File: src/rtl/ex_mem_stage_buf.sv
// Pipeline stage register with a 2-entry skid buffer. Ready to upstream is registered,
// a flush squashes everything in flight, and a saturating counter tracks output stalls.
module ex_mem_stage_buf #(
  parameter int unsigned CTRL_W         = 4,
  parameter int unsigned DATA_W         = 69,
  parameter int unsigned FLUSH_CLR_DATA = 1,
  parameter int unsigned CNT_W          = 16
) (
  input  logic              clk,
  input  logic              reset_n,
  input  logic              flush,
  input  logic              in_valid,
  output logic              in_ready,
  input  logic [CTRL_W-1:0] in_ctrl,
  input  logic [DATA_W-1:0] in_data,
  output logic              out_valid,
  input  logic              out_ready,
  output logic [CTRL_W-1:0] out_ctrl,
  output logic [DATA_W-1:0] out_data,
  output logic [1:0]        occupancy,
  output logic [CNT_W-1:0]  stall_cnt
);

  // The state value is the number of held entries, so it drives occupancy directly.
  typedef enum logic [1:0] {
    EMPTY = 2'd0,
    BUSY  = 2'd1,
    FULL  = 2'd2
  } state_e;

  state_e              st_q, st_d;
  logic [CTRL_W-1:0]   main_ctrl_q, skid_ctrl_q;
  logic [DATA_W-1:0]   main_data_q, skid_data_q;
  logic [CNT_W-1:0]    stall_q;

  logic                main_vld, skid_vld;
  logic                in_xfer, out_xfer;
  logic                load_main_in, load_main_skid, load_skid;

  assign main_vld  = (st_q != EMPTY);
  assign skid_vld  = (st_q == FULL);
  assign in_ready  = !skid_vld;
  assign out_valid = main_vld;
  assign in_xfer   = in_valid & in_ready;
  assign out_xfer  = out_valid & out_ready;

  assign out_ctrl  = main_vld ? main_ctrl_q : '0;
  assign out_data  = main_data_q;
  assign occupancy = 2'(st_q);
  assign stall_cnt = stall_q;

  always_comb begin
    st_d           = st_q;
    load_main_in   = 1'b0;
    load_main_skid = 1'b0;
    load_skid      = 1'b0;
    case (st_q)
      EMPTY: begin
        if (in_xfer) begin
          st_d         = BUSY;
          load_main_in = 1'b1;
        end
      end
      BUSY: begin
        if (in_xfer && !out_xfer) begin
          st_d      = FULL;
          load_skid = 1'b1;
        end else if (out_xfer && !in_xfer) begin
          st_d = EMPTY;
        end else if (in_xfer && out_xfer) begin
          load_main_in = 1'b1;
        end
      end
      FULL: begin
        if (out_xfer) begin
          st_d           = BUSY;
          load_main_skid = 1'b1;
        end
      end
      default: st_d = EMPTY;
    endcase
    // Flush wins over any transfer; an accepted input in this cycle is dropped.
    if (flush) begin
      st_d           = EMPTY;
      load_main_in   = 1'b0;
      load_main_skid = 1'b0;
      load_skid      = 1'b0;
    end
  end

  always_ff @(posedge clk or negedge reset_n) begin
    if (!reset_n) begin
      st_q <= EMPTY;
    end else begin
      st_q <= st_d;
    end
  end

  always_ff @(posedge clk or negedge reset_n) begin
    if (!reset_n) begin
      main_ctrl_q <= '0;
      skid_ctrl_q <= '0;
      main_data_q <= '0;
      skid_data_q <= '0;
    end else if (flush) begin
      main_ctrl_q <= '0;
      skid_ctrl_q <= '0;
      if (FLUSH_CLR_DATA != 0) begin
        main_data_q <= '0;
        skid_data_q <= '0;
      end
    end else begin
      if (load_main_in) begin
        main_ctrl_q <= in_ctrl;
        main_data_q <= in_data;
      end else if (load_main_skid) begin
        main_ctrl_q <= skid_ctrl_q;
        main_data_q <= skid_data_q;
      end
      if (load_skid) begin
        skid_ctrl_q <= in_ctrl;
        skid_data_q <= in_data;
      end
    end
  end

  // Stall counter ignores flush; only reset clears it.
  always_ff @(posedge clk or negedge reset_n) begin
    if (!reset_n) begin
      stall_q <= '0;
    end else if (out_valid && !out_ready && (stall_q != {CNT_W{1'b1}})) begin
      stall_q <= stall_q + 1'b1;
    end
  end

endmodule

File: config.mk
export PLATFORM = asap7
export DESIGN_NAME = ex_mem_stage_buf
export DESIGN_NICKNAME = d
export VERILOG_FILES = /design/src/rtl/ex_mem_stage_buf.sv
export SDC_FILE = /design/constraint.sdc
export NUM_CORES = 1
export LEC_CHECK = 0
export BUFFER_PORTS_ARGS = -buffer_cell BUFx4_ASAP7_75t_R
export CAP_MARGIN = 5
export CORE_MARGIN = 1
export CORE_UTILIZATION = 40
export CORNER = WC
export DETAILED_ROUTE_END_ITERATION = 7
export GPL_ROUTABILITY_DRIVEN = 1
export PLACE_DENSITY = 0.6
export SYNTH_ARGS = -nofsm -noshare
export SYNTH_HDL_FRONTEND = slang
export SYNTH_SLANG_ARGS = --single-unit
File: constraint.sdc
# times in ps, capacitances in fF
create_clock -name clk -period 760 [get_ports clk]
set_clock_uncertainty 5 [all_clocks]
set_input_delay 114 -clock clk [delete_from_list [all_inputs] [get_ports clk]]
set_output_delay 114 -clock clk [all_outputs]
set_load 2 [all_outputs]
Yosys cells after proc, flatten, opt, wreduce, memory -nomap -nowiden

Cells that the tools add are included.
Widths: inputs -> output; s select.

Input bits: 78
Word-level logic and storage cells: 58
Output and inout port bits: 93
Register bits: 164

Add/sub/neg operators: 1
Bitwise logic cells: 2
Reductions and logical operators: 14
Multiplexer cells: 29
Equal/unequal tests: 6

Operators by type and width:

| cell                  | count |
|---|---|
| $mux 69               | 5 |
| $mux 4                | 6 |
| $add 16x1->16 const B | 1 |
| $ne 16x16->1 const B  | 1 |
| $mux 1                | 11 |
| $mux 2                | 5 |
| $pmux 2 s3            | 1 |
| $logic_and 1x1->1     | 5 |
| $logic_not 1->1       | 4 |
| $ne 4x4->1 const B    | 1 |
| $reduce_bool 2->1     | 2 |
| $ne 3x2->1 const B    | 1 |
| $ne 3x3->1 const B    | 1 |
| $reduce_and 3->1      | 1 |
| $reduce_bool 3->1     | 1 |
| $and 1x1->1           | 2 |
| $eq 2x1->1 const B    | 1 |
| $eq 2x2->1 const B    | 1 |
| $logic_not 2->1       | 1 |
| $pmux 1 s2            | 1 |

Longest topological paths before layout

Gate-level depths: netlist (run 1).

Word-level depth: 11
Depth in mapped cells: 7
Gate-level depth less buffers: 4

Worst setup path before layout (run 1)

Ideal clock, no wire load.

Kind: flip-flop to flip-flop
Start: register stall_q[0], in the netlist stall_cnt[0]
End: register stall_q[1], in the netlist stall_cnt[1]
Library setup time: 34.5 ps
Required time: 720.5 ps
Stages on the path, launching flop included: 5
Buffers on the path: 0
Data arrival time: 371.7 ps
Setup slack: 348.8 ps
Period minus slack after synthesis: 411.2 ps
Cells stage by stage: DFFASRHQNx1 > OR4x1 > OR4x1 > AND3x1 > XNOR2x2

Word-level cells in the longest chain between the ends: 2
Elaborated cells between the ends (all ways): 3
Classes of those cells: add/sub: 1; eq/ne: 1; reduce/logical: 1

Ends and longest elaborated chain:

| what                                                  | line | RTL |
|---|---|---|
| start, declared                                       | 34   | `logic [CNT_W-1:0] stall_q;` |
| start signal, assigned                                | 132  | `stall_q <= stall_q + 1'b1;` |
| branches (longest 2 deep; another with $add 16x1->16) | -    |  |

Parallel ways; which one is timed is not known.
A chain may end at the register's enable or synchronous reset.

Worst setup path after layout (run 1)

Start: register st_q[0], in the netlist occupancy[0]
End: register main_data_q[13], in the netlist out_data[13]

Word-level cells in the longest chain between the ends: 11
Elaborated cells between the ends (all ways): 24
Classes of those cells: eq/ne: 2; mux: 11; bitwise: 2; reduce/logical: 9

Ends and longest elaborated chain:

| what                                                        | line   | RTL |
|---|---|---|
| start, declared                                             | 31     | `state_e st_q, st_d;` |
| start signal, assigned                                      | 95     | `st_q <= st_d;` |
| $eq 2x2->1                                                  | 41, 57 |  |
| $logic_not 1->1                                             | 42     | `assign in_ready = !skid_vld;` |
| $and 1x1->1                                                 | 44     | `assign in_xfer = in_valid & in_ready;` |
| $logic_and 1x1->1 / $logic_not 1->1 (equally long branches) | 70, 68 |  |
| $mux 1 / $logic_and 1x1->1 (equally long branches)          | 70, 68 |  |
| $mux 1                                                      | 68     | `end else if (out_xfer && !in_xfer) begin` |
| $mux 1                                                      | 65     | `if (in_xfer && !out_xfer) begin` |
| $pmux 1 s2                                                  | 57     | `case (st_q)` |
| $mux 1                                                      | 83     | `if (flush) begin` |
| $mux 69                                                     | 113    | `if (load_main_in) begin` |
| $mux 69                                                     | 105    | `end else if (flush) begin` |
| end signal, assigned                                        | 115    | `main_data_q <= in_data;` |
| end signal, assigned                                        | 118    | `main_data_q <= skid_data_q;` |
| end, declared                                               | 33     | `logic [DATA_W-1:0] main_data_q, skid_data_q;` |

Parallel ways exist; a longest one is shown, timed or not.

==> results of run 1 <==
[metal layers]
metal  vias up  global-route usage  wire, um
M6           0                   0         0
M4         112             0.02820       260
M1        3063                   -         -
M5           0             0.02425       100
M2        4935              0.2262      1122
M7           -                   0         0
M3         541              0.1758      1302
[state kept, by name, indices dropped and copies added, names as in the netlist]
name / flops
out_data: 69
skid_ctrl_q: 4
main_ctrl_q: 4
stall_cnt: 16
occupancy: 2
skid_data_q: 69
[cell families after synthesis]
logic type             share of synthesized area
AO/OA/AOI/OAI                             0.2592
XOR/XNOR                                0.009502
buffers and inverters                     0.1129
flip-flops                                0.5194
other                                  0.0003655
AND/OR/NAND/NOR                          0.09855
[worst max path at each step]
stage	startpoint	endpoint	slack [ps]	cells past startpoint
6_report	occupancy[0]	out_data[13]	201	5
4_1_cts	occupancy[0]	out_data[13]	207	5
2_1_floorplan	stall_cnt[0]	stall_cnt[1]	349	4
3_5_place_dp	flush	out_data[13]	165	5
3_3_place_gp	flush	out_data[13]	170	5
5_1_grt	occupancy[0]	out_data[13]	186	5
[where the power goes]
group | total (mW) | switching [mW] | internal (mW)
clock | 0.166 | 0.0781 | 0.0877
sequential | 0.156 | 0.0125 | 0.143
combinational | 0.104 | 0.0562 | 0.0465
total | 0.426 | 0.147 | 0.277
[critical path: cells and delay by family, from the launching register on]
| family | cells | cell delay [ps] |
|---|---|---|
| DFF | 1 | 129 |
| AOI/OAI and AO/OA | 2 | 122 |
| and+or+nand+nor | 2 | 169 |
| buffers and inverters | 1 | 100 |
[cell usage after synthesis, drive strengths merged, types with 3 or more instances]
cell,number
AO22,74
NAND2,5
AO21,3
OAI22,73
OR4,80
XNOR2,7
OR3,4
OAI21,76
INV,164
AOI21,5
BUF,64
DFFASRHQN,164
AND3,7
AND2,7
NOR2,9
[final cells by class]
class                           instances  area (um^2)
Multi-Input combinational cell        363        43.97
Clock buffer                           21        3.893
Fill cell                            1546        144.8
Tap cell                              126        3.674
Timing Repair Buffer                  187        19.00
Tie cell                              164        7.173
Inverter                              164        7.188
Clock inverter                         10        1.108
Sequential cell                       164        62.17
==> out/results.txt, run 1 <==
IO Pins = 171
final design instance area without fill = 148.2 um^2
worst vdd ir = 1213 uV
number of global-route vias before repair = 7,844
leading cell type in the layout, fill and taps excluded = BUFx4
reg2reg path depth = 5
IO buf count = 170
Critical Setup Path Class = flip-flop to flip-flop
Placed Instance Area = 143.1 um^2
Worst path max stage delay = 129 ps
worst setup slack after layout = 200.6 ps
DR DRC count = 0
worst hold path type = primary input to async pin
Synth area leader = DFFASRHQNx1
clock latency on the worst-skew pair = 126 ps
Final Hold Vio Count = 0
max frequency = 1.788 GHz
Max Cap Violations = 0
yosys warns = 1
post-CTS setup buffer count = 0
H-tree depth = 4
Final Wtd Congestion = 0.5275
die area = 372.4 um^2
Setup Total Neg Slack = 0 ps
synthesized instance count = 756
Distinct cells, synth = 31
number of synthesized register bits = 164
Syn-to-layout area delta = 23.80%
RSZ-0062 raised after global routing = no
diodes inserted = 0
Critical R2R Launch = occupancy[0]
WL per Instance = 2.323 um
Placed Cells = 1,167
DPL Wire Length = 1.788 mm
worst path required time = 862 ps
grt total ovfl = 0
worst hold slack = 17.72 ps
# rows = 63
Worst-path clk slew = 24 ps
DRT Pass-1 Iters = 4
measured slew at the worst slew-check pin = 260.3 ps
share of cells above drive strength 1 = 0.2246
Final Total Pwr = 425.8 uW
antenna-violating nets left = 0
initial core utilization = 0.4085
mean number of vias per cell = 7.215
clock buffer depth = 2
PD cells = 2874 nW/um^2
final setup fails = 0
die height = 19.30 um
Tcrit/Tclk final = 0.7360
PostCTS Resize Cnt = 0
top cell type's share of synthesized area = 0.5194
r2r endpoint = out_data[13]
Main synth FF type = DFFASRHQNx1
syn avg cell area = 0.1583 um^2
CORE AREA = 293.0 um^2
routed wire length = 2.785 mm
Die X = 19.30 um
status = complete, no violations
crit-path cells = OR2x2 -> AO221x2 -> NAND2x2 -> BUFx5 -> OAI22x1
worst slack, placed = 165.5 ps
post-synth design cell area = 119.7 um^2
P_leak = 1483 nW
Synth area leaders = DFFASRHQNx1 52%, OAI22x1 8.9%, AO22x1 8.1%
largest net degree at the start of global routing = 76
final slew viol count = 0
CP arrival = 662 ps
sequential fraction of the synthesis area = 0.5194
DR vias = 8,651
r2r setup slk = 201 ps
most frequent cells in the layout = 170 x BUFx4, 164 x DFFASRHQNx1, 164 x TIEHIx1
min cycle time layout = 559.4 ps
Root Driver = BUFx4
Worst Setup End Kind = flip-flop
Final nets = 1,139
clk sinks = 164
first-pass GRT wire length = 4.296 mm
CP max-delay cell = DFFASRHQNx1
CTS tree = done
First DRT Iteration DRCs = 186
Worst slew margin = 0.1865
Layout Cells excl Fill = 1,199
ys async rst share = 1.000
CTS Buf Count = 17
type of element launching the critical path = flip-flop
Util after Layout = 0.5057
gr usage total = 0.09213
crit path max fanout = 22
Hold Buf Count CTS = 0
No activity file was read; power rests on OpenSTA's default activity.
==> run 2, diff against run 1 <==
Settings changed: ABC_AREA set to 1.
Clock period 760 ps to 530 ps, I/O delays scaled along.
==> run 2 against run 1 <==
Die area grew 8.0%. Power grew 50%. Register-to-register slack lost 170 ps. Via count grew 6.2%. Critical path depth grew 3. Core utilization grew 1.4 points. Sequential share of layout area shrank 4.6 points. Design area grew 12%. Sequential power grew 38%. Wire length grew 2.7%. Critical endpoint is now out_data[51]. Largest cell class unchanged. Highest routed layer unchanged.
==> out/results.txt, run 2 <==
Critical Setup Path Class = flip-flop to flip-flop
worst hold path type = primary input to flip-flop
WL per Instance = 1.933 um (-17%)
Layout Cells excl Fill = 1,479 (+23%)
Setup Total Neg Slack = 0 ps (unchanged)
top cell type's share of synthesized area = 0.4768 (-0.04263)
synthesized instance count = 940 (+24%)
DR vias = 9,191 (+6.2%)
Final Hold Vio Count = 0 (unchanged)
Tcrit/Tclk final = 0.9353 (+0.1993)
min cycle time layout = 495.7 ps (-63.66 ps)
Worst-path clk slew = 25 ps (about the same)
die height = 20.05 um (+3.9%)
most frequent cells in the layout = 170 x BUFx4, 167 x INVx1, 164 x DFFASRHQNx1, 164 x TIEHIx1, 100 x NOR2x1
diodes inserted = 0 (unchanged)
PostCTS Resize Cnt = 0 (unchanged)
measured slew at the worst slew-check pin = 196.1 ps (-64.17 ps)
Critical R2R Launch = occupancy[0]
clock latency on the worst-skew pair = 126 ps (about the same)
r2r endpoint = out_data[51]
DR WL M4 = 226 um (-13%)
max frequency = 2.017 GHz (+13%)
Sequential Power Share = 0.339 (-0.028)
grt total ovfl = 0 (unchanged)
clock power share = 0.388 (-0.002)
Placed Cells = 1,371 (+17%)
mean number of vias per cell = 6.214 (-14%)
IO Pins = 171 (unchanged)
First DRT Iteration DRCs = 137 (-26%)
CTS Buf Count = 17 (unchanged)
CORE AREA = 320.4 um^2 (+9.4%)
r2r setup slk = 34 ps (-166 ps)
H-tree depth = 4 (unchanged)
Detail Route M3 WL = 1.372 mm (+5.4%)
worst vdd ir = 1675 uV (+38%)
switching portion of total power = 0.3486 (+0.003791)
CP arrival = 577 ps (-84 ps)
post-synth design cell area = 130.4 um^2 (+8.9%)
final slew viol count = 0 (unchanged)
# fillers = 1,742 (+13%)
ys async rst share = 1.000 (unchanged)
count leader, synth = INVx1
first-pass GRT wire length = 4.495 mm (+4.6%)
PD cells = 3830 nW/um^2 (+33%)
number of synthesized register bits = 164 (unchanged)
switching power = 222.3 uW (+51%)
Final Wtd Congestion = 0.5292 (+0.32%)
P_int = 413.5 uW (+49%)
share of cells above drive strength 1 = 0.2999 (+0.07532)
DRT Pass-1 Iters = 2 (-2)
P_leak = 1897 nW (+28%)
reg2reg path depth = 8 (+3)
Synth area leader = DFFASRHQNx1
Worst slew margin = 0.3870 (+0.2005)
most common library cells after synthesis = 167 x INVx1, 164 x DFFASRHQNx1, 100 x NOR2x1
xor and xnor area share after synthesis = 0.01353 (+0.004028)
Distinct cells, synth = 26 (-16%)
IO buf count = 170 (unchanged)
die area = 402.2 um^2 (+8.0%)
gr usage total = 0.08713 (-0.005002)
Logic pwr share = 0.273 (+0.029)
# rows = 66 (+4.8%)
syn avg cell area = 0.1387 um^2 (-12%)
type of element launching the critical path = flip-flop
Syn-to-layout area delta = 27.69%
Max Cap Violations = 0 (unchanged)
Compound-Gate Fraction of Synth Area = 0.1586 (-0.1007)
CP Capture Point = out_data[51]
clock buffer depth = 2 (unchanged)
routed wire length = 2.859 mm (+2.7%)
leading cell type in the layout, fill and taps excluded = BUFx4
crit path from = occupancy[0]
status = complete, no violations
DR DRC count = 0 (unchanged)
final setup fails = 0 (unchanged)
Final nets = 1,413 (+24%)
Main synth FF type = DFFASRHQNx1
clk sinks = 164 (unchanged)
number of global-route vias before repair = 8,672 (+11%)
worst path required time = 612 ps (-251 ps)
largest net degree at the start of global routing = 67 (-12%)
antenna-violating nets left = 0 (unchanged)
Worst Setup End Kind = flip-flop
DPL Wire Length = 1.864 mm (+4.2%)
largest family of logic cells by synthesized area = simple AND/OR/NAND/NOR gates
wire length on M2 = 1.178 mm (+5.0%)
RSZ-0062 raised after global routing = no
CTS tree = done
adder-cell share of the synthesized area = 0 (unchanged)
worst hold slack = 8.431 ps (-9.292 ps)
Synth area leaders = DFFASRHQNx1 48%, AO22x1 7.3%, OAI21x1 7.3%
Hold Crit Depth = 3
Root Driver = BUFx4
initial core utilization = 0.4069 (-0.001561)
fraction of the mapped netlist area in simple logic gates = 0.2523 (+0.1537)
sequential fraction of the synthesis area = 0.4768 (-0.04263)
crit path max fanout = 40 (+82%)
yosys warns = 1 (unchanged)
Die X = 20.05 um (+3.9%)
-- run 2: cell count changes after synthesis, moves of 11 or more --
cell and delta:
NAND2x1 +96, NOR2x1 +91, OR4x1 -80, AND2x2 +74, OAI22x1 -73, AND3x1 +69
BUFx4f +22, BUFx3 -18, XOR2x2 +11
-- run 2: worst max-delay path, cell delays in order (launching register included) --
cell,delay [ps]
DFFASRHQNx1,128
NAND2x2,32
AND2x4,39
INVx3,22
NAND2x1,32
BUFx3,93
AND2x2,59
NOR2x1,17
OAI21x1,18
-- run 2: through the flow --
step	total power, mW	cell area, um^2	worst slack [ps]	utilization
2_1_floorplan	0.3336	137.5	92.97	-
3_3_place_gp	0.3879	155.6	42.45	0.4857
3_5_place_dp	0.3883	155.6	39.56	0.4857
4_1_cts	0.6446	166.5	30.49	0.5196
5_1_grt	0.6628	166.5	13.97	0.5196
6_report	0.6377	166.5	34.28	0.5196
-- run 2: area by class of cell --
type / count / area, um^2 / area share
flip-flops and latches: 164 / 62.17 / 0.3734
multi-input cells: 548 / 55.35 / 0.3324
repair buffers: 269 / 25.17 / 0.1512
inverters: 171 / 7.552 / 0.04536
tie cells: 164 / 7.173 / 0.04309
clock buffers: 22 / 4.199 / 0.02522
well taps: 132 / 3.849 / 0.02312
clock inverters: 9 / 1.035 / 0.006218
-- run 2: power groups by stage --
stage | Sequential [mW] | Combinational [mW] | Clock (mW)
after global placement | 0.221 | 0.167 | 0
after detailed placement | 0.221 | 0.168 | 0
final | 0.216 | 0.174 | 0.247
after CTS | 0.216 | 0.176 | 0.252
after floorplan | 0.219 | 0.115 | 0
after global routing | 0.217 | 0.185 | 0.261
-- run 2: worst min path at each step --
stage                  from             end  slack (ps)
6_report          out_ready    occupancy[1]           8
5_1_grt           out_ready    occupancy[1]           1
4_1_cts           out_ready    occupancy[1]           2
3_5_place_dp   stall_cnt[2]    stall_cnt[2]          90
3_3_place_gp   stall_cnt[2]    stall_cnt[2]          88
2_1_floorplan       reset_n  main_ctrl_q[0]          46
-- run 2: repair_timing --
item	in CTS	in global routing
endpoints found under the hold margin	151	0
hold buffers	77	0
setup buffers	0	0
endpoints found under the setup margin	0	0
-- run 2: per-layer routing --
layer  share of wire  up-vias  track usage
M2              0.41     5065       0.2088
M1                 -     3556            -
M7                 0        -            0
M5             0.028        0      0.02187
M4             0.079       97      0.02501
M6                 0        0            0
M3              0.48      473       0.1713
-- run 2: kinds of logic after synthesis --
| logic type | after synthesis |
|---|---|
| DFF | 164 |
| AOI/OAI and AO/OA | 168 |
| other | 1 |
| xor gates and xnor gates | 11 |
| and+or+nand+nor | 369 |
| buffers and inverters | 227 |
==> run 3, diff against run 2 <==
Settings changed: BUFFER_PORTS_ARGS -buffer_cell BUFx4_ASAP7_75t_R to -buffer_cell BUFx2_ASAP7_75t_R.
==> run 3 against run 2 <==
Critical path depth did not move. Core utilization decreased by 1.1 points. Flip-flop and latch count is the same. Sequential power about the same. First-iteration DRC count is 6.6% higher. Setup slack lost 0.13 ps. Global-route usage rose by 0.12 points. Combinational power down 6%.
==> out/results.txt, run 3 (same netlist as run 2, synthesis figures left out) <==
# fillers = 1,731 (-0.63%)
die height = 20.05 um (unchanged)
Placed Instance Area = 150.9 um^2 (-3.0%)
Critical R2R Launch = occupancy[1]
CP arrival = 579 ps (+2 ps)
r2r setup slk = 34 ps (about the same)
Root Driver = BUFx4
grt total ovfl = 0 (unchanged)
P_leak = 1711 nW (-9.8%)
largest net degree at the start of global routing = 72 (+7.5%)
gr usage total = 0.08833 (+0.001202)
final design instance area without fill = 162.8 um^2 (-2.2%)
clock buffer depth = 2 (unchanged)
DR vias = 9,436 (+2.7%)
crit path max fanout = 28 (-30%)
# rows = 66 (unchanged)
die area = 402.2 um^2 (unchanged)
Critical Setup Path Class = flip-flop to flip-flop
worst path required time = 613 ps (about the same)
routed wire length = 2.914 mm (+1.9%)
H-tree depth = 4 (unchanged)
Hold Path End = skid_data_q[34]
CTS Buf Count = 17 (unchanged)
Hold Crit Depth = 3 (unchanged)
Setup Total Neg Slack = 0 ps (unchanged)
initial core utilization = 0.4069 (unchanged)
worst hold path type = primary input to flip-flop
Max Cap Violations = 0 (unchanged)
DPL Wire Length = 1.890 mm (+1.4%)
post-CTS setup buffer count = 0 (unchanged)
leading cell type in the layout, fill and taps excluded = BUFx2
Worst slew margin = 0.2916 (-0.09548)
measured slew at the worst slew-check pin = 226.7 ps (+30.55 ps)
IO Pins = 171 (unchanged)
CORE AREA = 320.4 um^2 (unchanged)
most frequent cells in the layout = 277 x BUFx2, 167 x INVx1, 164 x DFFASRHQNx1, 164 x TIEHIx1, 100 x NOR2x1
reg2reg path depth = 8 (unchanged)
CTS tree = done
hold_sp = in_data[34]
number of global-route vias before repair = 8,720 (+0.55%)
final setup fails = 0 (unchanged)
Die X = 20.05 um (unchanged)
status = complete, no violations
clk sinks = 164 (unchanged)
type of element launching the critical path = flip-flop
first-pass GRT wire length = 4.540 mm (+1.0%)
IO buf count = 170 (unchanged)
RSZ-0062 raised after global routing = no
DRT Pass-1 Iters = 4 (+2)
PostCTS Resize Cnt = 0 (unchanged)
r2r endpoint = out_data[13]
First DRT Iteration DRCs = 146 (+6.6%)
Final nets = 1,436 (+1.6%)
min cycle time layout = 495.9 ps (+0.1328 ps)
antenna-violating nets left = 0 (unchanged)
clock latency on the worst-skew pair = 125 ps (about the same)
Final Hold Vio Count = 0 (unchanged)
final slew viol count = 0 (unchanged)
DR DRC count = 0 (unchanged)
PD cells = 3799 nW/um^2 (-0.82%)
area of the multi-input gates = 55.35 um^2 (unchanged)
share of cells above drive strength 1 = 0.3107 (+0.01075)
diodes inserted = 0 (unchanged)
Tcrit/Tclk final = 0.9356 (about the same)
max frequency = 2.017 GHz (about the same)
Worst Setup End Kind = flip-flop
mean number of vias per cell = 6.291 (+1.2%)
worst vdd ir = 1646 uV (-1.7%)
Final Wtd Congestion = 0.5264 (-0.53%)
worst hold slack = 6.449 ps (-1.982 ps)
Worst-path clk slew = 25 ps (about the same)
Reg area = 62.17 um^2 (unchanged)
Syn-to-layout area delta = 24.89%
WL per Instance = 1.943 um (+0.50%)
==> run 3: timing repair <==
action / in CTS / in global routing
hold endpoints to repair: 153 / 18
hold buffers: 80 / 18
endpoints found under the setup margin: 0 / 0
==> run 3: worst max-delay path by stage <==
stage	slack [ps]	from	to
floorplan	93	occupancy[1]	main_ctrl_q[0]
global placement	43	occupancy[1]	out_data[13]
detailed placement	33	occupancy[1]	out_data[12]
CTS	32	occupancy[1]	out_data[1]
global route	11	occupancy[1]	out_data[13]
finish	34	occupancy[1]	out_data[13]
==> run 3: report_power, final <==
group          total, mW  switching (mW)  internal (mW)
Combinational      0.164          0.0972         0.0651
Sequential         0.216          0.0141          0.202
Clock              0.239           0.106          0.132
Total              0.619           0.218          0.399
==> run 3: cell type report <==
type | count | share of cell area
sequential | 164 | 0.3818
tap | 132 | 0.02364
tie | 164 | 0.04405
clock buffer | 21 | 0.02552
multi-input combinational | 548 | 0.3399
inverter | 171 | 0.04638
timing repair buffer | 292 | 0.1351
clock inverter | 8 | 0.003671
==> run 3: layer usage <==
metal | wire, um | global-route usage
M5 | 91 | 0.02268
M2 | 1205 | 0.2131
M4 | 227 | 0.02453
M7 | 0 | 0
M6 | 0 | 0
M3 | 1389 | 0.1727
==> run 3: through the flow <==
| stage | utilization | setup slack (ps) | power (mW) | cells |
|---|---|---|---|---|
| final | 0.5082 | 34.15 | 0.6186 | 1500 |
| after CTS | 0.5041 | 32.00 | 0.6225 | 1482 |
| after global routing | 0.5082 | 10.85 | 0.6429 | 1500 |
| after floorplan | - | 92.97 | 0.3336 | 1103 |
| after detailed placement | 0.4711 | 33.07 | 0.3753 | 1373 |
| after global placement | 0.4711 | 42.51 | 0.3751 | 1373 |
==> run 3: worst max-delay path: stages (launching register included) <==
cell and delay (ps):
DFFASRHQNx1 122, NAND2x2 36, AND2x4 38, INVx3 20, NAND2x1 33, BUFx2 102, AND2x2 60, NOR2x1 17
OAI21x1 19
